## config.mk

```make
export PLATFORM = ihp-sg13g2
export DESIGN_NAME = muldiv_iter
export DESIGN_NICKNAME = d
export VERILOG_FILES = /design/src/rtl/muldiv_iter.sv
export SDC_FILE = /design/constraint.sdc
export NUM_CORES = 1
export LEC_CHECK = 0
export BUFFER_PORTS_ARGS = -buffer_cell sg13g2_buf_2
export CAP_MARGIN = 20
export CORE_AREA = 30 30 281 284
export CTS_CLUSTER_DIAMETER = 30
export DETAILED_ROUTE_END_ITERATION = 8
export DIE_AREA = 0 0 311 314
export PLACE_DENSITY = 0.71
export RECOVER_POWER = 100
export SYNTH_ARGS = -nofsm -noshare
export SYNTH_HDL_FRONTEND = slang
export SYNTH_SLANG_ARGS = --single-unit
```

## constraint.sdc

```tcl
create_clock -name clk -period 7.26 [get_ports clk]
set_clock_uncertainty 0.2 [all_clocks]
set_input_delay 1.452 -clock clk [delete_from_list [all_inputs] [get_ports clk]]
set_output_delay 1.452 -clock clk [all_outputs]
set_load 0.1 [all_outputs]
```

## src/rtl/muldiv_iter.sv

```systemverilog
// muldiv_iter: iterative radix-2 RV32M multiply/divide unit with valid/ready handshakes.
// Shift-add multiply and restoring divide on magnitudes; signs are applied in a final fix-up cycle.
`default_nettype none

module muldiv_iter #(
  parameter int WIDTH = 32,
  parameter int CNT_W = $clog2(WIDTH + 1)
) (
  input  logic             clk,
  input  logic             rst_n,
  input  logic             flush,
  input  logic             in_valid,
  output logic             in_ready,
  input  logic [2:0]       op,
  input  logic [WIDTH-1:0] operand_a,
  input  logic [WIDTH-1:0] operand_b,
  output logic             out_valid,
  input  logic             out_ready,
  output logic [WIDTH-1:0] result,
  output logic             zero_flag
);

  typedef enum logic [2:0] {
    IDLE = 3'd0,
    PREP = 3'd1,
    CALC = 3'd2,
    FIX  = 3'd3,
    DONE = 3'd4
  } state_t;

  localparam logic [WIDTH-1:0] MIN_NEG = {1'b1, {(WIDTH-1){1'b0}}};

  state_t             state;
  logic [2:0]         op_q;
  logic [WIDTH-1:0]   a_q;
  logic [WIDTH-1:0]   b_q;
  logic [2*WIDTH-1:0] acc;
  logic [CNT_W-1:0]   cnt;
  logic               neg_q;
  logic               neg_r;

  logic               is_div;
  logic               a_signed;
  logic               b_signed;
  logic               a_neg;
  logic               b_neg;
  logic [WIDTH-1:0]   a_mag;
  logic [WIDTH-1:0]   b_mag;
  logic               div_zero;
  logic               div_ovf;
  logic [WIDTH-1:0]   special_val;

  logic [WIDTH:0]     mul_sum;
  logic [2*WIDTH-1:0] mul_next;
  logic [WIDTH:0]     rem_sh;
  logic [WIDTH:0]     diff;
  logic [2*WIDTH-1:0] div_next;

  logic [2*WIDTH-1:0] prod;
  logic [WIDTH-1:0]   quo;
  logic [WIDTH-1:0]   rem;
  logic [WIDTH-1:0]   fix_val;

  assign in_ready = (state == IDLE);

  // Operand classification, valid while a_q/b_q still hold the raw operands (PREP)
  assign is_div   = op_q[2];
  assign a_signed = (op_q == 3'd0) || (op_q == 3'd1) || (op_q == 3'd2) ||
                    (op_q == 3'd4) || (op_q == 3'd6);
  assign b_signed = (op_q == 3'd0) || (op_q == 3'd1) ||
                    (op_q == 3'd4) || (op_q == 3'd6);
  assign a_neg    = a_signed && a_q[WIDTH-1];
  assign b_neg    = b_signed && b_q[WIDTH-1];
  assign a_mag    = a_neg ? (~a_q + 1'b1) : a_q;
  assign b_mag    = b_neg ? (~b_q + 1'b1) : b_q;
  assign div_zero = is_div && (b_q == '0);
  assign div_ovf  = is_div && !op_q[0] && (a_q == MIN_NEG) && (b_q == '1);

  always_comb begin
    special_val = '0;
    if (div_zero) special_val = op_q[1] ? a_q : '1;
    else if (div_ovf) special_val = op_q[1] ? '0 : a_q;
  end

  // Multiply step: multiplier sits in the low half and shifts out LSB-first
  assign mul_sum  = {1'b0, acc[2*WIDTH-1:WIDTH]} + {1'b0, b_q};
  assign mul_next = acc[0] ? {mul_sum, acc[WIDTH-1:1]} : {1'b0, acc[2*WIDTH-1:1]};

  // Restoring divide step: partial remainder high, dividend/quotient low
  assign rem_sh   = {acc[2*WIDTH-1:WIDTH], acc[WIDTH-1]};
  assign diff     = rem_sh - {1'b0, b_q};
  assign div_next = diff[WIDTH] ? {rem_sh[WIDTH-1:0], acc[WIDTH-2:0], 1'b0}
                                : {diff[WIDTH-1:0],   acc[WIDTH-2:0], 1'b1};

  assign prod = neg_q ? (~acc + 1'b1) : acc;
  assign quo  = acc[WIDTH-1:0];
  assign rem  = acc[2*WIDTH-1:WIDTH];

  always_comb begin
    fix_val = '0;
    if (!is_div) fix_val = (op_q == 3'd0) ? prod[WIDTH-1:0] : prod[2*WIDTH-1:WIDTH];
    else if (op_q[1]) fix_val = neg_r ? (~rem + 1'b1) : rem;
    else fix_val = neg_q ? (~quo + 1'b1) : quo;
  end

  always_ff @(posedge clk or negedge rst_n) begin
    if (!rst_n) begin
      state     <= IDLE;
      op_q      <= '0;
      a_q       <= '0;
      b_q       <= '0;
      acc       <= '0;
      cnt       <= '0;
      neg_q     <= 1'b0;
      neg_r     <= 1'b0;
      result    <= '0;
      zero_flag <= 1'b1;
      out_valid <= 1'b0;
    end else if (flush) begin
      state     <= IDLE;
      out_valid <= 1'b0;
    end else begin
      case (state)
        IDLE: begin
          if (in_valid) begin
            op_q  <= op;
            a_q   <= operand_a;
            b_q   <= operand_b;
            state <= PREP;
          end
        end
        PREP: begin
          if (div_zero || div_ovf) begin
            result    <= special_val;
            zero_flag <= (special_val == '0);
            out_valid <= 1'b1;
            state     <= DONE;
          end else begin
            acc   <= {{WIDTH{1'b0}}, a_mag};
            b_q   <= b_mag;
            neg_q <= a_neg ^ b_neg;
            neg_r <= a_neg;
            cnt   <= CNT_W'(WIDTH);
            state <= CALC;
          end
        end
        CALC: begin
          acc <= is_div ? div_next : mul_next;
          cnt <= cnt - 1'b1;
          if (cnt == CNT_W'(1)) state <= FIX;
        end
        FIX: begin
          result    <= fix_val;
          zero_flag <= (fix_val == '0);
          out_valid <= 1'b1;
          state     <= DONE;
        end
        DONE: begin
          if (out_ready) begin
            out_valid <= 1'b0;
            state     <= IDLE;
          end
        end
        default: state <= IDLE;
      endcase
    end
  end

endmodule

`default_nettype wire
```

# Word-level counts from Yosys, hierarchy flattened
# Index checks and enable logic that the tools add are counted.
[totals] regBits=176 input_bits=72
[op_classes] eq_ne=19 n_addsub=8 mux=36 reduce_logical=30 bitwise_logic=8
[op_table] cell="$mux 32" count=14
[op_table] cell="$mux 64" count=5
[op_table] cell="$add 32x1->32 const B" count=4
[op_table] cell="$not 32->32" count=4
[op_table] cell="$pmux 32 s2" count=2
[op_table] cell="$pmux 64 s2" count=1
[op_table] cell="$logic_not 32->1" count=3
[op_table] cell="$add 64x1->64 const B" count=1
[op_table] cell="$eq 32x32->1 const B" count=2
[op_table] cell="$not 64->64" count=1
[op_table] cell="$add 32x32->33" count=1
[op_table] cell="$sub 33x32->33" count=1
[op_table] cell="$reduce_and 3->1" count=6
[op_table] cell="$mux 3" count=5
[op_table] cell="$pmux 3 s5" count=1
[op_table] cell="$ne 3x3->1 const B" count=4
[op_table] cell="$pmux 6 s2" count=1
[op_table] cell="$eq 3x2->1 const B" count=3
[op_table] cell="$eq 3x3->1 const B" count=3
[op_table] cell="$ne 2x2->1 const B" count=4
[op_table] cell="$logic_or 1x1->1" count=7
[op_table] cell="$eq 3x1->1 const B" count=2
[op_table] cell="$eq 6x1->1 const B" count=1
[op_table] cell="$logic_and 1x1->1" count=6
[op_table] cell="other kinds (12)" count=19

# Longest topological paths before layout
# Gate-level depths: netlist (run 1).
[logic_depth] depth_word=9 ltp_mapped=21 mapped_depth_nobuf=14

# Worst setup path after synthesis (run 1)
# OpenSTA, ideal clock, no wires.
[synth_timing] path_type="flip-flop to output port" start="reg state[1]" end="out in_ready" path_buffers=1 arrival_time_ns=1.243 path_slack_ns=4.365 stages_incl_launch_ff=3 t_required_ns=5.608 cell_sequence="dfrbpq_1 buf_1 nor3_1"
[synth_via] elab_chain_len=1
[synth_rtl] element="from (decl)" line="33" rtl="state_t state;"
[synth_rtl] element="from (signal assigned)" line="108" rtl="state <= IDLE;"
[synth_rtl] element="from (signal assigned)" line="120" rtl="state <= IDLE;"
[synth_rtl] element="from (signal assigned)" line="129" rtl="state <= PREP;"
[synth_rtl] element="$logic_not 3->1" line="64" rtl="assign in_ready = (state == IDLE);"
[synth_rtl] element="to (decl)" line="13" rtl="output logic in_ready,"
# No other way between the ends.

# Final worst setup path (run 1)
[layout_timing] start="reg acc[0]" end="reg zero_flag"
[layout_via] elab_chain_len=7 elab_cells_between_ends=11 classes_between="2 x add/sub; 6 x mux; 2 x bitwise; 1 x reduce/logical"
[layout_rtl] element="from (decl)" line="37" rtl="logic [2*WIDTH-1:0] acc;"
[layout_rtl] element="from (signal assigned)" line="139" rtl="acc <= {{WIDTH{1'b0}}, a_mag};"
[layout_rtl] element="from (signal assigned)" line="148" rtl="acc <= is_div ? div_next : mul_next;"
[layout_rtl] element="$not 64->64 or $not 32->32 (tied branches)" line="95, 103"
[layout_rtl] element="$add 64x1->64 or $add 32x1->32 (tied branches)" line="95, 103"
[layout_rtl] element="$mux 64 or $mux 32 (tied branches)" line="95, 103"
[layout_rtl] element="$mux 32, on equally long branches" line="101, 102"
[layout_rtl] element="$mux 32 (*)" line="101" rtl="if (!is_div) fix_val = (op_q == 3'd0) ? prod[WIDTH-1:0] : prod[2*WIDTH-1:WIDTH];"
[layout_rtl] element="$logic_not 32->1 (*)" line="154" rtl="zero_flag <= (fix_val == '0);"
[layout_rtl] element="$pmux 1 s2 (*)" line="123" rtl="case (state)"
[layout_rtl] element="to (signal assigned)" line="135" rtl="zero_flag <= (special_val == '0);"
[layout_rtl] element="to (signal assigned)" line="154"
[layout_rtl] element="to (decl)" line="20" rtl="output logic zero_flag"
# Mark *: on every way between the ends. The rest lies on a longest branch, timed or not.
# A chain may end at the register's enable or synchronous reset.

==> results of run 1 <==
==> power by group <==
| part | total (mW) | switching [mW] | internal (mW) |
|---|---|---|---|
| Sequential | 1.95 | 0.288 | 1.66 |
| Combinational | 2.64 | 1.64 | 1.01 |
| Clock | 1.00 | 0.340 | 0.661 |
==> kinds of logic (layout without fill, tap and decap cells) <==
family	after synthesis	after routing	share of synthesized area, %
simple gates	881	881	24.49
xor+xnor	228	228	10.64
flops	176	176	27.72
buf+inv	416	500	11.18
compound gates	651	651	20.48
mux	93	93	5.489
==> worst register-to-register path, stage delays in order, from the launching register on <==
cell and delay (ns):
sg13g2_dfrbpq_1 0.27, sg13g2_nor4_1 0.36, sg13g2_nand4_1 0.47, sg13g2_nor4_1 0.52
sg13g2_nand4_1 0.36, sg13g2_or3_1 0.29, sg13g2_buf_1 0.18, sg13g2_buf_1 0.17
sg13g2_o21ai_1 0.13, sg13g2_xnor2_1 0.09, sg13g2_o21ai_1 0.19, sg13g2_and4_1 0.20
sg13g2_nand4_1 0.13, sg13g2_nor4_1 0.23, sg13g2_a21oi_2 0.10
==> sequential cells by signal, indices dropped and copies added, names as in the netlist <==
name and flops:
neg_r 1, state 3, acc 64, cnt 6, result 32, zero_flag 1, b_q 32, neg_q 1
op_q 3, out_valid 1, a_q 32
==> cells in the final DEF (no fill, tap or decap), types with 28 or more instances in the layout <==
cell and n:
sg13g2_o21ai_1 369, sg13g2_a21oi_1 136, sg13g2_dfrbpq_1 176, sg13g2_a221oi_1 45, sg13g2_a22oi_1 80, sg13g2_or2_1 30, sg13g2_nor4_1 28, sg13g2_xor2_1 63
sg13g2_buf_1 285, sg13g2_mux2_1 92, sg13g2_nor2_1 187, sg13g2_nand2_1 275, sg13g2_xnor2_1 165, sg13g2_and2_1 32, sg13g2_inv_1 94, sg13g2_nand2b_1 73
sg13g2_buf_8 33, sg13g2_nand4_1 30, sg13g2_nor3_1 57, sg13g2_buf_2 69, sg13g2_nand3_1 81
==> worst paths after layout <==
check | from | endpoint | slack, ns
max | acc[0]$_DFFE_PN0P_ | zero_flag$_DFFE_PN1P_ | 3.27
min | result[18]$_DFFE_PN0P_ | result[18]$_DFFE_PN0P_ | 0.08
max reg2reg | acc[0]$_DFFE_PN0P_ | zero_flag$_DFFE_PN1P_ | 3.27
min reg2reg | result[18]$_DFFE_PN0P_ | result[18]$_DFFE_PN0P_ | 0.08
max in group asynchronous | rst_n | b_q[6]$_DFFE_PN0P_ | 4.60
min in group asynchronous | rst_n | acc[6]$_DFFE_PN0P_ | 1.49
==> layout make-up <==
cell class | instances | area [um^2]
inverter | 81 | 446.3
timing repair buffer | 354 | 2694
sequential | 176 | 8622
clock inverter | 16 | 87.09
multi-input combinational | 1853 | 18970
clock buffer | 49 | 1504
fill | 3821 | 31140
==> cells in the mapped netlist (2+ instances only) <==
library cell	n	area share [%]
sg13g2_nand2_1	275	6.4
sg13g2_nor4_1	24	0.84
sg13g2_and2_1	32	0.93
sg13g2_nor2_1	187	4.4
sg13g2_and4_1	7	0.33
sg13g2_nand3b_1	10	0.41
sg13g2_or2_1	30	0.87
sg13g2_and3_1	8	0.33
sg13g2_a221oi_1	45	2.1
sg13g2_nand4_1	30	1.0
sg13g2_a22oi_1	80	2.8
sg13g2_inv_2	5	0.12
sg13g2_nor4_2	9	0.63
sg13g2_nand3_1	81	2.4
sg13g2_inv_1	76	1.3
sg13g2_xnor2_1	165	7.7
sg13g2_buf_8	16	1.2
sg13g2_nor2b_1	24	0.70
sg13g2_buf_1	256	6.0
sg13g2_a21o_1	20	0.82
sg13g2_or4_1	12	0.56
sg13g2_buf_16	2	0.29
sg13g2_nor3_1	57	1.7
sg13g2_mux2_1	92	5.4
sg13g2_o21ai_1	369	11
sg13g2_xor2_1	63	2.9
sg13g2_nand2b_1	73	2.1
sg13g2_or3_1	20	0.82
sg13g2_buf_2	34	0.99
sg13g2_dfrbpq_1	176	28
sg13g2_a21oi_1	136	4.0
sg13g2_buf_4	27	1.3
==> metal layers <==
metal | vias to the layer above | GRT usage (%) | share of wire (%)
Metal1 | 8593 | - | -
Metal2 | 8413 | 25.14 | 47
Metal3 | 866 | 17.05 | 46
Metal4 | 14 | 0.2494 | 6.2
Metal5 | - | 0.04171 | 0.19
==> results.py, run 1 <==
metrics = {
    "cells_and_area": {
        "final_cells": 2529,
        "diodes": 0,
        "postLayoutCoreUtil_pct": 50.93,
        "area_growth_pct": 3.896,
        "drive_above_1_share_pct": 5.101,
        "num-nets-final": 2587,
        "postLayoutCellArea_mm2": 0.03232,
    },
    "worst_setup_path": {
        "cp.arrival_ns": 4.07,
        "critical_path_buf_inv_count": 2,
        "maximum_fanout_along_the_worst_path": 8,
        "critPathMaxStageDelay_ns": 0.52,
        "critical-path-top-delay-family": "simple AND/OR/NAND/NOR gates",
        "critPathKind": "register to register",
        "critical-path-slowest-cell": "sg13g2_nor4_1",
        "timing.critical_path.cells": "nor4_1 -> nand4_1 -> nor4_1 -> nand4_1 -> or3_1 -> buf_1 -> buf_1 -> o21ai_1 -> xnor2_1 -> o21ai_1 -> and4_1 -> nand4_1 -> nor4_1 -> a21oi_2",
        "worstSetupEndpointType": "register",
        "worst-endpoint-required_ns": 7.34,
        "r2r.worst_path.cells": 14,
        "critical_path.startpoint_type": "register",
        "logic_depth_of_the_worst_setup_path_including_buffers": 14,
    },
    "route": {
        "wl_metal2_um": 37730,
        "via_per_inst": 7.072,
        "detail_route.wirelength_um": 79480,
        "dr.pass1.iters": 5,
        "dr_total_vias": 17890,
        "metal4RoutedLength_um": 4962,
        "drt_iter0_drc": 1573,
        "metal3WireLength_um": 36640,
        "antenna_violating_nets_post_route": 0,
        "wl_per_cell_um": 31.43,
        "route.detailed.drc": 0,
    },
    "yosys": {
        "avgSynthCellArea_um2": 12.72,
        "ys_seq_elements": 176,
        "post_synthesis_instance_total": 2445,
        "dominantRegCellSynth": "sg13g2_dfrbpq_1",
        "synth_seq_area_share_pct": 27.72,
        "synthDistinctLibCells": 36,
        "synth_warnings": 1,
        "synth.net_count": 2517,
        "post_synthesis_cell_area_mm2": 0.03111,
    },
    "timing": {
        "finalSetupViolCount": 0,
        "post_route_clock_period_utilization_pct": 55.02,
        "rsz_0062_raised_after_global_routing": "false",
        "number_of_max_fanout_violations_in_the_final_report": 1,
        "maxClockFrequency_ghz": 0.2503,
        "fin_worst_hold_slack_ns": 0.07957,
        "worst_tran_pin_value_ns": 0.6044,
        "setup_tns_ns": 0,
        "setup_slack_ns": 3.265,
        "maxSlewViolCount": 0,
        "hold_viol_final": 0,
        "slew_headroom_pct": 75.89,
        "period_needed_ns": 3.995,
    },
    "clock_tree": {
        "cts_sink_cnt": 176,
        "postCtsSetupBuffers": 0,
        "post_cts_resize_count": 0,
        "root_buffer": "sg13g2_buf_8",
        "htree_num_levels": 5,
        "worst_skew_pair.late_latency_ns": 0.40,
        "clk_pin_slew_ns": 0.04,
        "numCtsBuffers": 49,
        "cts_tree": "built",
        "post_cts_hold_buffer_count": 0,
        "cts_max_path_buffers": 3,
    },
    "die": {
        "placement_rows": 67,
        "num_tap_cells": 0,
        "fp.dieW_um": 311,
        "starting_utilization_of_the_core_area_pct": 49.02,
        "coreArea_mm2": 0.06346,
        "die_area_mm2": 0.09765,
        "dieHeight_um": 314,
        "io_pins": 107,
    },
    "status": {
        "violated_checks": "max-fanout violations",
        "outcome": "complete, but fails checks",
    },
    "global_route": {
        "pin_count_of_the_biggest_net_entering_global_routing": 17,
        "grt_antenna_before_repair": 0,
        "grt_pass1_wl_um": 120400,
        "grt-ovfl-total": 0,
        "global_route.usage.total_pct": 10.41,
        "number_of_global_route_vias_before_repair": 17040,
    },
    "hold_path": {
        "holdPathStages": 2,
        "worstHoldPathType": "register to register",
    },
    "placement": {
        "portBuffers": 106,
        "place.detailed.hpwl_um": 64860,
        "placedInstanceArea_mm2": 0.03084,
        "globalplace.congestion": 0.5164,
        "dp_worst_setup_slack_ns": 3.442,
        "dp.cells": 2464,
    },
    "power": {
        "total_power_mw": 5.600,
        "power-per-cell-area_mw_per_mm2": 173.3,
        "total_leakage_power_nw": 2089,
        "max-vdd-ir-drop_uv": 4380,
    },
    "run": {
        "max-cap-violations": 0,
    },
}
Power figures use the tool's default switching activity.
==> inputs of run 2 (changes only) <==
Settings changed: PLACE_DENSITY 0.71 to 0.74.
Clock period 7.26 ns to 3.4 ns, I/O delays scaled along.
==> results.py, run 2 (synthesis gave the netlist of run 1 again) <==
metrics = {
    "timing": {
        "worst_tran_pin_value_ns": 0.5966,
        "post_route_clock_period_utilization_pct": 93.34,
        "slew_headroom_pct": 76.21,
        "hold_viol_final": 0,
        "finalSetupViolCount": 0,
        "period_needed_ns": 3.174,
        "maxClockFrequency_ghz": 0.3151,
        "maxSlewViolCount": 0,
        "number_of_max_fanout_violations_in_the_final_report": 1,
        "fin_worst_hold_slack_ns": 0.07991,
    },
    "route": {
        "antenna_violating_nets_post_route": 0,
        "wl_per_cell_um": 30.88,
        "dr.pass1.iters": 5,
        "drt_iter0_drc": 1552,
        "dr_total_vias": 18000,
        "via_per_inst": 7.007,
        "route.detailed.drc": 0,
        "detail_route.wirelength_um": 79340,
    },
    "die": {
        "die_area_mm2": 0.09765,
        "starting_utilization_of_the_core_area_pct": 49.02,
        "dieHeight_um": 314,
        "coreArea_mm2": 0.06346,
        "num_tap_cells": 0,
        "placement_rows": 67,
        "fp.dieW_um": 311,
        "io_pins": 107,
    },
    "placement": {
        "place.detailed.hpwl_um": 64770,
        "globalplace.congestion": 0.5634,
        "dp.cells": 2497,
        "portBuffers": 106,
    },
    "hold_path": {
        "worstHoldPathType": "register to register",
    },
    "global_route": {
        "grt_pass1_wl_um": 119000,
        "grt-ovfl-total": 0,
        "pin_count_of_the_biggest_net_entering_global_routing": 17,
        "grt_antenna_before_repair": 0,
        "global_route.usage.total_pct": 10.29,
        "number_of_global_route_vias_before_repair": 16800,
    },
    "cells_and_area": {
        "num-nets-final": 2627,
        "mostFrequentLayoutCell": "sg13g2_o21ai_1",
        "postLayoutCoreUtil_pct": 51.54,
        "number_of_filler_instances_in_the_final_layout": 3775,
        "largest_register_ff_count": 64,
        "drive_above_1_share_pct": 5.761,
        "area_growth_pct": 5.133,
        "largest-register": "acc",
        "diodes": 0,
        "final_cells": 2569,
        "most-common-layout-cells": "sg13g2_o21ai_1, sg13g2_buf_1, sg13g2_nand2_1, sg13g2_nor2_1, sg13g2_dfrbpq_1",
    },
    "power": {
        "power-per-cell-area_mw_per_mm2": 368.5,
        "max-vdd-ir-drop_uv": 8863,
        "power.clock.fraction_pct": 17.9,
        "p_switching_mw": 4.895,
        "p_comb_share_pct": 47.9,
        "pwr-share-seq_pct": 34.3,
        "total_leakage_power_nw": 2075,
        "power.switching_fraction_pct": 40.62,
        "internal-power_mw": 7.155,
    },
    "worst_setup_path": {
        "cp.arrival_ns": 3.22,
        "critPathKind": "register to register",
        "maximum_fanout_along_the_worst_path": 8,
        "worst-endpoint-required_ns": 3.45,
        "worstSetupEndpointType": "register",
        "critical_path.startpoint_type": "register",
    },
    "clock_tree": {
        "cts_tree": "built",
        "root_buffer": "sg13g2_buf_8",
        "post_cts_hold_buffer_count": 0,
        "cts_sink_cnt": 176,
        "htree_num_levels": 5,
        "numCtsBuffers": 49,
        "clk_pin_slew_ns": 0.03,
        "cts_max_path_buffers": 3,
        "worst_skew_pair.late_latency_ns": 0.39,
    },
    "status": {
        "outcome": "complete, but fails checks",
        "violated_checks": "max-fanout violations",
    },
    "run": {
        "max-cap-violations": 0,
    },
}
-- run 2: power by group through the flow --
stage / clock [mW] / combinational, mW / sequential, mW
3_3_place_gp: 0 / 5.48 / 4.11
5_1_grt: 2.26 / 6.23 / 4.18
2_1_floorplan: 0 / 4.78 / 3.68
4_1_cts: 2.16 / 5.61 / 4.11
3_5_place_dp: 0 / 5.57 / 4.13
6_report: 2.16 / 5.77 / 4.13
-- run 2: repair_timing --
item,CTS,global route
endpoints found under the setup margin,0,64
resized for setup,0,1
setup buffers,0,7
-- run 2: per-stage QoR --
stage	total power [mW]	TNS (ns)	setup WS [ns]	cell area (um^2)
after floorplan	8.461	0	0.7219	31110
after global placement	9.592	0	0.3270	31150
after detailed placement	9.705	0	0.1353	31150
after CTS	11.88	0	0.06478	32740
after global routing	12.68	-0.03067	-0.009262	32700
final	12.05	0	0.2263	32700
-- run 2: final cells by class --
type | instances | area (um^2) | share of cell area (%)
Multi-Input combinational cell | 1853 | 19010 | 58.14
Clock buffer | 49 | 1504 | 4.599
Timing Repair Buffer | 394 | 3028 | 9.259
Sequential cell | 176 | 8622 | 26.36
Inverter | 81 | 448.2 | 1.370
Clock inverter | 16 | 87.09 | 0.2663
-- run 2: final timing paths --
path,startpoint,end,slack (ns),depth (start not counted)
worst max register to register,a_q[0]$_DFFE_PN0P_,acc[43]$_DFFE_PN0P_,0.23,15
worst min-delay path,result[14]$_DFFE_PN0P_,result[14]$_DFFE_PN0P_,0.08,2
worst max-delay path,a_q[0]$_DFFE_PN0P_,acc[43]$_DFFE_PN0P_,0.23,15
max in group asynchronous,rst_n,a_q[15]$_DFFE_PN0P_,1.45,5
worst min register to register,result[14]$_DFFE_PN0P_,result[14]$_DFFE_PN0P_,0.08,2
min in group asynchronous,rst_n,b_q[16]$_DFFE_PN0P_,0.47,1
-- run 2: worst max-delay path, cell delays in order, from the launching register on --
cell and delay [ns]:
sg13g2_dfrbpq_1 0.28, sg13g2_nor4_2 0.17, sg13g2_nand4_1 0.23, sg13g2_nor4_2 0.20
sg13g2_nand2b_1 0.19, sg13g2_or4_1 0.29, sg13g2_nand2b_1 0.16, sg13g2_o21ai_1 0.29
sg13g2_or3_1 0.24, sg13g2_inv_2 0.06, sg13g2_nor2_1 0.12, sg13g2_buf_8 0.13
sg13g2_buf_2 0.13, sg13g2_buf_1 0.18, sg13g2_a22oi_1 0.12, sg13g2_o21ai_1 0.06
-- run 2: per-layer routing --
metal	wire (um)	GRT usage (%)	vias up
Metal1	-	-	8668
Metal5	191	0	-
Metal2	38070	25.30	8459
Metal3	35400	16.40	854
Metal4	5681	0.4420	21
==> inputs of run 3 (changes only) <==
Settings changed: CORE_AREA 30 30 281 284 to 30 30 353 228, CTS_CLUSTER_SIZE set to 6, DIE_AREA 0 0 311 314 to 0 0 383 258, PLACE_DENSITY 0.74 to 0.7.
==> results.py, run 3 (synthesis gave the netlist of run 1 again) <==
metrics = {
    "hold_path": {
        "worstHoldPathType": "register to register",
        "worst_hold_path.endpoint": "result[24]$_DFFE_PN0P_",
        "holdPathStages": 2,
        "hold_path.startpoint": "result[24]$_DFFE_PN0P_",
    },
    "cells_and_area": {
        "largest_register_ff_count": 64,
        "largest-register": "acc",
        "diodes": 0,
        "drive_above_1_share_pct": 6.091,
        "most-common-layout-cells": "sg13g2_o21ai_1, sg13g2_buf_1, sg13g2_nand2_1, sg13g2_nor2_1, sg13g2_dfrbpq_1",
        "num-nets-final": 2652,
        "area_growth_pct": 8.212,
        "mostFrequentLayoutCell": "sg13g2_o21ai_1",
    },
    "worst_setup_path": {
        "worst-endpoint-required_ns": 3.38,
        "timing.critical_path.cells": "or3_1 -> or4_1 -> nor4_2 -> nand4_1 -> buf_1 -> nor3_1 -> buf_1 -> buf_1 -> nand2_1 -> nand2_1 -> xnor2_1 -> o21ai_1 -> nand2_1 -> or4_1 -> nor4_2 -> a21oi_2",
        "worst_r2r_startpoint": "acc[9]$_DFFE_PN0P_",
        "critical-path-slowest-cell": "sg13g2_nor4_2",
        "cp.arrival_ns": 3.26,
        "critPathKind": "register to register",
        "critical_path.startpoint_type": "register",
        "critical-path-top-delay-family": "simple AND/OR/NAND/NOR gates",
        "critical_path_buf_inv_count": 3,
        "regToRegEndpoint": "zero_flag$_DFFE_PN1P_",
        "maximum_fanout_along_the_worst_path": 7,
        "setup.reg_to_reg.worst_slack_ns": 0.12,
        "critPathMaxStageDelay_ns": 0.31,
        "logic_depth_of_the_worst_setup_path_including_buffers": 16,
        "worstSetupEndpointType": "register",
        "r2r.worst_path.cells": 16,
    },
    "timing": {
        "post_route_clock_period_utilization_pct": 96.39,
        "worst_tran_pin_value_ns": 0.5743,
        "period_needed_ns": 3.277,
        "setup_tns_ns": 0,
        "setup_slack_ns": 0.1229,
        "rsz_0062_raised_after_global_routing": "false",
        "slew_headroom_pct": 77.10,
        "fin_worst_hold_slack_ns": 0.07867,
        "hold_viol_final": 0,
        "finalSetupViolCount": 0,
        "number_of_max_fanout_violations_in_the_final_report": 1,
        "maxClockFrequency_ghz": 0.3051,
        "maxSlewViolCount": 0,
    },
    "route": {
        "route.detailed.drc": 0,
        "dr.pass1.iters": 5,
        "dr_total_vias": 17960,
        "via_per_inst": 6.925,
        "drt_iter0_drc": 1149,
        "wl_per_cell_um": 32.70,
        "detail_route.wirelength_um": 84830,
        "antenna_violating_nets_post_route": 0,
    },
    "clock_tree": {
        "htree_num_levels": 5,
        "worst_skew_pair.late_latency_ns": 0.32,
        "cts_max_path_buffers": 3,
        "cts_tree": "built",
        "cts_sink_cnt": 176,
        "root_buffer": "sg13g2_buf_16",
        "clk_pin_slew_ns": 0.02,
        "numCtsBuffers": 49,
    },
    "placement": {
        "dp_worst_setup_slack_ns": 0.2209,
        "place.detailed.hpwl_um": 69310,
        "portBuffers": 106,
        "globalplace.congestion": 0.5328,
    },
    "global_route": {
        "pin_count_of_the_biggest_net_entering_global_routing": 17,
        "grt_pass1_wl_um": 125600,
        "grt_antenna_before_repair": 0,
        "grt-ovfl-total": 0,
        "number_of_global_route_vias_before_repair": 17620,
        "global_route.usage.total_pct": 10.83,
    },
    "die": {
        "die_area_mm2": 0.09881,
        "coreArea_mm2": 0.06340,
        "io_pins": 107,
        "num_tap_cells": 0,
        "placement_rows": 52,
        "dieHeight_um": 258,
        "starting_utilization_of_the_core_area_pct": 49.06,
        "fp.dieW_um": 383,
    },
    "status": {
        "outcome": "complete, but fails checks",
        "violated_checks": "max-fanout violations",
    },
    "run": {
        "max-cap-violations": 0,
    },
    "power": {
        "max-vdd-ir-drop_uv": 13010,
        "power-per-cell-area_mw_per_mm2": 387.2,
        "total_leakage_power_nw": 2047,
        "total_power_mw": 13.03,
    },
}
run 3: how the worst max path moves through the flow:
stage,from,to,slack [ns]
final,acc[9]$_DFFE_PN0P_,zero_flag$_DFFE_PN1P_,0.12
after global routing,b_q[4]$_DFFE_PN0P_,acc[62]$_DFFE_PN0P_,0.01
after CTS,acc[9]$_DFFE_PN0P_,zero_flag$_DFFE_PN1P_,0.17
after detailed placement,b_q[22]$_DFFE_PN0P_,acc[41]$_DFFE_PN0P_,0.22
after global placement,acc[9]$_DFFE_PN0P_,zero_flag$_DFFE_PN1P_,0.27
after floorplan,acc[9]$_DFFE_PN0P_,zero_flag$_DFFE_PN1P_,0.72
run 3: area by class of cell:
| type | count | area [um^2] |
|---|---|---|
| Multi-Input combinational cell | 1853 | 19050 |
| Inverter | 81 | 450.0 |
| Sequential cell | 176 | 8622 |
| Clock inverter | 16 | 87.09 |
| Clock buffer | 49 | 2223 |
| Fill cell | 3672 | 29740 |
| Timing Repair Buffer | 419 | 3231 |
run 3: through the flow:
stage | utilization (%) | std cells | cell area [um^2]
after floorplan | - | 2445 | 31110
after global placement | 49.43 | 2522 | 31340
after detailed placement | 49.43 | 2522 | 31340
after CTS | 53.08 | 2587 | 33650
after global routing | 53.09 | 2594 | 33660
final | 53.09 | 2594 | 33660
run 3: worst reg2reg max path, stage delays in order (launching register included):
cell             delay, ns
sg13g2_dfrbpq_1       0.23
sg13g2_or3_1          0.20
sg13g2_or4_1          0.27
sg13g2_nor4_2         0.31
sg13g2_nand4_1        0.17
sg13g2_buf_1          0.12
sg13g2_nor3_1         0.12
sg13g2_buf_1          0.21
sg13g2_buf_1          0.21
sg13g2_nand2_1        0.14
sg13g2_nand2_1        0.07
sg13g2_xnor2_1        0.07
sg13g2_o21ai_1        0.18
sg13g2_nand2_1        0.15
sg13g2_or4_1          0.24
sg13g2_nor4_2         0.16
sg13g2_a21oi_2        0.08
run 3: timing repair:
item	CTS	global route
hold buffers	0	0
setup buffers	0	7
gates resized for setup	0	8
hold endpoints to repair	0	0
setup endpoints to repair	0	38
run 3: report_power, final:
group,switching [mW],internal (mW)
clock network,0.865,2.10
logic,3.71,2.24
registers,0.564,3.56
run 3: metal layers:
metal   vias up  wire length [um]  track usage [%]
Metal1     8715                 -                -
Metal5        -               334                0
Metal3      781             45110            21.28
Metal4       47              4072           0.2555
Metal2     8420             35320            21.75
